### src/rtl/piso_serializer_pkg.sv
// Shared types and helpers for the parallel-in/serial-out front end.
package piso_serializer_pkg;

  typedef enum logic {
    IDLE  = 1'b0,
    SHIFT = 1'b1
  } state_t;

  function automatic int cnt_width(input int width);
    return $clog2(width);
  endfunction

endpackage

### src/rtl/piso_serializer.sv
// Serializes WIDTH-bit words LSB-first with per-bit valid and start-of-word
// marker, feeding the serial input of the 4-stage delay line.
//
// state | meaning
// IDLE  | no word in flight, outputs quiet
// SHIFT | word in flight, cnt selects the bit currently on O
module piso_serializer
  import piso_serializer_pkg::*;
#(
  parameter int WIDTH = 4
) (
  input  logic             CLK,
  input  logic             RESETN,
  input  logic             CE,
  input  logic [WIDTH-1:0] I,
  input  logic             I_VALID,
  output logic             I_READY,
  output logic             O,
  output logic             O_VALID,
  output logic             SOF
);

  localparam int CW = cnt_width(WIDTH);
  localparam logic [CW-1:0] CNT_LAST = CW'(WIDTH - 1);

  state_t           state;
  logic [CW-1:0]    cnt;
  logic [WIDTH-1:0] sr;
  logic             accept;

  // Ready on the last bit as well as in IDLE so back-to-back words have no gap.
  assign I_READY = RESETN & CE & ((state == IDLE) | (cnt == CNT_LAST));
  assign accept  = I_VALID & I_READY;

  always_ff @(posedge CLK or negedge RESETN) begin
    if (!RESETN) begin
      state <= IDLE;
      cnt   <= '0;
      sr    <= '0;
    end else if (CE) begin
      case (state)
        IDLE: begin
          if (accept) begin
            sr    <= I;
            cnt   <= '0;
            state <= SHIFT;
          end
        end
        SHIFT: begin
          if (cnt == CNT_LAST) begin
            if (accept) begin
              sr  <= I;
              cnt <= '0;
            end else begin
              sr    <= '0;
              cnt   <= '0;
              state <= IDLE;
            end
          end else begin
            sr  <= {1'b0, sr[WIDTH-1:1]};
            cnt <= cnt + 1'b1;
          end
        end
        default: begin
          state <= IDLE;
          cnt   <= '0;
          sr    <= '0;
        end
      endcase
    end
  end

  // Outputs decode registered state only, so they clear with the async reset.
  assign O       = (state == SHIFT) & sr[0];
  assign O_VALID = (state == SHIFT);
  assign SOF     = (state == SHIFT) & (cnt == '0);

endmodule

### config.mk
export PLATFORM = asap7
export DESIGN_NAME = piso_serializer
export DESIGN_NICKNAME = d
export VERILOG_FILES = /design/src/rtl/piso_serializer_pkg.sv /design/src/rtl/piso_serializer.sv
export SDC_FILE = /design/constraint.sdc
export NUM_CORES = 1
export LEC_CHECK = 0
export BUFFER_PORTS_ARGS = -buffer_cell BUFx2_ASAP7_75t_R
export CAP_MARGIN = 20
export CORE_AREA = 1 1 5.1 5.3
export CORNER = TC
export CTS_BUF_LIST = BUFx16f_ASAP7_75t_R
export CTS_CLUSTER_SIZE = 24
export DETAILED_ROUTE_END_ITERATION = 10
export DIE_AREA = 0 0 6.1 6.3
export SETUP_SLACK_MARGIN = 50.0
export SLEW_MARGIN = 20
export SYNTH_ARGS = -nofsm -noshare
export SYNTH_HDL_FRONTEND = slang
export SYNTH_SLANG_ARGS = --single-unit
### constraint.sdc
# times in ps, capacitances in fF
create_clock -name CLK -period 280 [get_ports CLK]
set_clock_uncertainty 10 [all_clocks]
set_input_delay 28 -clock CLK [delete_from_list [all_inputs] [get_ports CLK]]
set_output_delay 28 -clock CLK [all_outputs]
set_load 10 [all_outputs]
==> results of run 1 <==
sequential cells by signal, summed over array words and instances, names as in the netlist:
register,count
sr,4
cnt,2
O_VALID,1
metal layers:
| metal | wire length (um) | up-vias | global-route usage (%) |
|---|---|---|---|
| M1 | - | 185 | - |
| M2 | 41 | 251 | 8.11 |
| M3 | 62 | 18 | 8.30 |
| M4 | 10 | 12 | 3.78 |
| M5 | 11 | 0 | 4.46 |
| M6 | 0 | 0 | 0 |
| M7 | 0 | - | 0 |
layout make-up:
type,count,area [um2]
fill,87,7.12
sequential,7,2.65
multi-input combinational,23,2.58
timing repair buffer,19,1.52
clock buffer,3,0.962
tap,30,0.875
inverter,7,0.350
tie,7,0.306
clock inverter,1,0.0437
cell families after synthesis:
kind of cell | count (synthesis) | synth area share [%]
simple gates | 12 | 19.5
compound gates | 11 | 25.4
buf+inv | 8 | 8.12
flops | 7 | 46.2
other cells | 1 | 0.761
where the power goes:
group | total (mW) | switching [mW] | internal [mW] | leakage, nW
sequential | 0.0541 | 0.00732 | 0.0467 | 1.16
combinational | 0.114 | 0.0630 | 0.0510 | 4.23
clock | 0.0917 | 0.0174 | 0.0743 | 1.56
worst max-delay path by stage:
| stage | slack [ps] | cells past startpoint | to |
|---|---|---|---|
| floorplan | 73 | 3 | SOF |
| global placement | 73 | 3 | I_READY |
| detailed placement | 72 | 3 | I_READY |
| CTS | 49 | 4 | SOF |
| global route | 50 | 4 | SOF |
| finish | 54 | 4 | SOF |
per-stage QoR:
step	instance area [um2]	total power, mW
detailed placement	7.57	0.145
global route	9.29	0.267
global placement	7.57	0.146
finish	9.29	0.260
CTS	9.26	0.259
floorplan	6.01	0.134
what timing repair did:
item	CTS	global route
setup buffers	6	0
resized for setup	1	2
setup endpoints to repair	2	2
endpoints found under the hold margin	7	0
hold buffers	2	0
Yosys cell counts, drive strengths merged:
| cell type | number | area share (%) |
|---|---|---|
| BUF | 1 | 2.0 |
| DFFASRHQN | 7 | 46 |
| TIEHI | 1 | 0.76 |
| OR2 | 1 | 1.5 |
| AO221 | 3 | 8.4 |
| NOR2 | 3 | 4.6 |
| AO22 | 1 | 2.5 |
| NAND2 | 2 | 3.0 |
| INV | 7 | 6.1 |
| AND3 | 2 | 3.0 |
| OA22 | 1 | 2.5 |
| AOI211 | 1 | 3.0 |
| AND2 | 1 | 1.5 |
| OA211 | 1 | 2.0 |
| AO21 | 2 | 3.3 |
| AND4 | 3 | 5.8 |
| OA21 | 2 | 3.6 |
cells in the final DEF (no fill, tap or decap):
master / netlist / layout
BUFx2: 0 / 10
BUFx3: 0 / 9
DFFASRHQNx1: 7 / 7
TIEHIx1: 1 / 7
INVx1: 6 / 7
NOR2x1: 3 / 3
AO221x2: 3 / 3
BUFx16f: 0 / 3
AND3x1: 2 / 2
NAND2x1: 2 / 2
OA21x2: 2 / 2
AND4x2: 2 / 2
INVx4: 1 / 1
OA211x2: 1 / 1
AO21x2: 1 / 1
AO22x2: 1 / 1
AOI211x1: 1 / 1
OR2x2: 1 / 1
AND4x1: 1 / 1
AO21x1: 1 / 1
AND2x2: 1 / 1
OA22x2: 1 / 1
critical path: cells and delay by family, from the launching register on:
kind	cells	cell delay [ps]
AND/OR/NAND/NOR	1	25
flip-flops	1	59
buffers and inverters	3	68
==> flow_metrics.tcl, run 1 <==
set metrics [dict create \
    overflow 0 \
    grt_first_pass_wirelength_um 206 \
    r2r-start "cnt[0]" \
    via_count 466 \
    ys_types 20 \
    drive_above_1_share_pct 53.7 \
    crit_top_cell "BUFx3" \
    coreArea_um2 16.4 \
    setup_violations 0 \
    drtAntennaViolNets 0 \
    cts-root-buf "BUFx16f" \
    ff2ff_setup_slack_ps 85 \
    critPathSlowestCell "DFFASRHQNx1" \
    syn-cell-area_um2 5.75 \
    portBuffers 11 \
    initial_utilization_pct 35.0 \
    wirelength_um 126 \
    slowest_delay_ps 59 \
    drt_pass1_iterations 3 \
    r2r_cells 4 \
    gp_congestion 0.458 \
    hold_depth 2 \
    clk_latency_ps 35 \
    drtIter0Drc 7 \
    slew_viol_final 0 \
    place_inst 85 \
    cp-end-kind "output pin" \
    status "finished clean" \
    dp_hpwl_um 85.1 \
    arrival_ps 188 \
    ir_worst_vdd_mv 7.00 \
    syn2layout_area_growth_pct 61.7 \
    dieArea_um2 38.4 \
    detail_route.vias_per_cell 4.80 \
    die_x_um 6.10 \
    grt_use_total_pct 4.90 \
    cts_tree "done" \
    synth_seq_area_share_pct 46.2 \
    r2r-end "sr[0]" \
    synth_area_per_cell_um2 0.147 \
    startpoint "O_VALID" \
    final_cell_count_no_fill 97 \
    grt_max_degree 8 \
    hold_end "sr[3]" \
    hold_slack_ps 5.41 \
    timing.fmax_mhz 4430 \
    cp_cell_sequence "BUFx3 -> INVx4 -> AND3x1 -> BUFx3" \
    rsz0062_at_grt "no" \
    hold_viol_final 0 \
    nNetsFinal 76 \
    clk_pin_slew_ps 7 \
    p_leak_nw 6.95 \
    crit_type "reg -> out" \
    hold_class "in -> reg" \
    crit_required_ps 242 \
    pin_count 12 \
    cts_buffer_depth 2 \
    postSynthCellCount 39 \
    rows 15 \
    dieHeight_um 6.30 \
    crit_fanout 7 \
    hp-start "I[3]" \
    synth_seq_cells 7 \
    clock_sinks 7 \
    cts_buffers 3 \
    tns_ps 0 \
    finalCriticalPeriod_ps 226 \
    power_density_nw_per_um2 28000 \
    drv_cap 0 \
    diodes 0 \
    period_share_pct 80.7 \
    post_drt_wl_per_cell_um 1.30 \
    cp-start-kind "register" \
    timing.slew.headroom_pct 83.8 \
    yosys_warnings 1 \
    grt_pass1_vias 473 \
    setup_slack_ps 54.2 \
    post-place-ws_ps 72.1 \
    max_slew.worst_pin.slew_ps 51.8 \
    htreeDepth 1 \
    postLayoutCoreUtil_pct 56.6 \
    drc_errors 0 \
]
Note: power is estimated with default switching activity, not from simulation.
==> inputs of run 2 (changes only) <==
==> constraint.sdc (replaced) <==
# times in ps, capacitances in fF
create_clock -name CLK -period 220 [get_ports CLK]
set_clock_uncertainty 10 [all_clocks]
set_input_delay 22 -clock CLK [delete_from_list [all_inputs] [get_ports CLK]]
set_output_delay 22 -clock CLK [all_outputs]
set_load 10 [all_outputs]
==> run 2 against run 1 <==
Effect of this change: clock power increased by 30%; first-iteration DRC count rose by 57%; design area up 17%.
==> flow_metrics.tcl, run 2 (synthesis gave the netlist of run 1 again) <==
set metrics [dict create \
    fill_cells 79 \
    max_slew.worst_pin.slew_ps 39.7 \
    hold_class "in -> reg" \
    initial_utilization_pct 35.0 \
    crit_fanout 4 \
    critPathSlowestCell "DFFASRHQNx1" \
    coreArea_um2 16.4 \
    tns_ps 0 \
    crit_buf_inv 2 \
    rows 15 \
    grt_first_pass_wirelength_um 212 \
    p_clk_share_pct 29.2 \
    crit_top_cell "BUFx6f" \
    r2r-start "O_VALID" \
    p_leak_nw 9.59 \
    p_seq_share_pct 17.3 \
    intPower_mw 0.276 \
    cp-start-kind "register" \
    dp_hpwl_um 84.1 \
    portBuffers 11 \
    post-place-ws_ps 20.0 \
    wirelength_um 137 \
    final_common_cell "BUFx2" \
    hold_depth 2 \
    drive_above_1_share_pct 60.3 \
    hold_viol_final 0 \
    cts_tree "done" \
    clk_pin_slew_ps 8 \
    crit_type "reg -> out" \
    finalCriticalPeriod_ps 210 \
    cts-root-buf "BUFx16f" \
    dieArea_um2 38.4 \
    postLayoutCoreUtil_pct 66.0 \
    cp_num_cells 3 \
    p_sw_mw 0.131 \
    post_drt_wl_per_cell_um 1.33 \
    cts_buffer_depth 2 \
    setup_slack_ps 10.0 \
    drc_errors 0 \
    detail_route.vias_per_cell 4.95 \
    htreeDepth 1 \
    cp-end-kind "output pin" \
    dpl_cell_area_um2 7.70 \
    drv_cap 0 \
    r2r-end "sr[1]" \
    dieHeight_um 6.30 \
    hp-start "I[2]" \
    setup_violations 0 \
    grt_use_total_pct 4.89 \
    cp_top_family "flip-flops" \
    crit_required_ps 188 \
    die_x_um 6.10 \
    swShare_pct 32.2 \
    top_register "sr" \
    gp_congestion 0.464 \
    layout_common_cells "10 x BUFx2, 8 x BUFx6f, 7 x DFFASRHQNx1, 7 x TIEHIx1, 7 x INVx1" \
    timing.fmax_mhz 4760 \
    ff2ff_setup_slack_ps 14 \
    grt_pass1_vias 484 \
    cts_buffers 3 \
    cp_cell_sequence "BUFx6f -> OA211x2 -> BUFx6f" \
    pin_count 12 \
    clock_sinks 7 \
    ir_worst_vdd_mv 13.2 \
    diodes 0 \
    p_total_mw 0.406 \
    slew_viol_final 0 \
    overflow 0 \
    final_area_um2 10.8 \
    largest_register_ffs 4 \
    drtAntennaViolNets 0 \
    drt_pass1_iterations 3 \
    status "finished clean" \
    pwr-share-comb_pct 53.5 \
    arrival_ps 178 \
    rsz0062_at_grt "yes" \
    via_count 510 \
    nNetsFinal 82 \
    syn2layout_area_growth_pct 88.6 \
    slowest_delay_ps 59 \
    timing.slew.headroom_pct 87.6 \
    hold_end "sr[2]" \
    power_density_nw_per_um2 37500 \
    r2r_cells 6 \
    grt_max_degree 8 \
    period_share_pct 95.5 \
    clk_latency_ps 35 \
    drtIter0Drc 11 \
]
run 2: changes by cell type in the layout (fill, tap and decap cells not counted), sizes merged:
| cell | before | now |
|---|---|---|
| BUF | 22 | 28 |
run 2: power groups by stage:
stage | Sequential (mW) | Combinational (mW) | Clock (mW)
2_1_floorplan | 0.0714 | 0.104 | 0
6_report | 0.0703 | 0.217 | 0.119
3_3_place_gp | 0.0715 | 0.121 | 0
3_5_place_dp | 0.0719 | 0.120 | 0
4_1_cts | 0.0699 | 0.190 | 0.119
5_1_grt | 0.0713 | 0.223 | 0.121
run 2: routing by layer:
layer | up-vias | GRT usage (%) | routed length [um]
M7 | - | 0 | 0
M6 | 0 | 0 | 0
M5 | 0 | 3.05 | 9
M4 | 13 | 3.90 | 14
M3 | 30 | 8.62 | 70
M2 | 270 | 8.87 | 43
M1 | 197 | - | -
run 2: worst register-to-register path, stage delays in order, from the launching register on:
cell	delay (ps)
DFFASRHQNx1	59
BUFx6f	26
INVx6	10
BUFx6f	16
BUFx6f	15
AND4x2	31
AO221x2	21
run 2: cell type report:
type	instances	area (um2)	area share [%]
Sequential cell	7	2.65	24.5
Clock inverter	1	0.0437	0.404
Tap cell	30	0.875	8.08
Tie cell	7	0.306	2.83
Timing Repair Buffer	25	2.86	26.4
Clock buffer	3	0.962	8.88
Multi-Input combinational cell	23	2.76	25.4
Inverter	7	0.379	3.50
run 2: stage by stage:
stage | hold WS (ps) | std cells
after CTS | 6.00 | 100
after global routing | 6.30 | 103
after floorplan | -9.16 | 45
after global placement | 13.9 | 86
after detailed placement | 14.0 | 86
final | 6.27 | 103
run 2: how the worst max path moves through the flow:
| stage | endpoint | from |
|---|---|---|
| finish | I_READY | O_VALID |
| global route | I_READY | O_VALID |
| CTS | I_READY | cnt[1] |
| global placement | I_READY | cnt[0] |
| detailed placement | I_READY | cnt[0] |
| floorplan | sr[0] | cnt[0] |
run 2: repair_timing:
| action | CTS | global route |
|---|---|---|
| gates resized for setup | 21 | 5 |
| setup endpoints to repair | 9 | 11 |
| setup buffers | 7 | 3 |
| hold endpoints to repair | 8 | 0 |
| pin swaps | 5 | 4 |
| hold buffers | 3 | 0 |
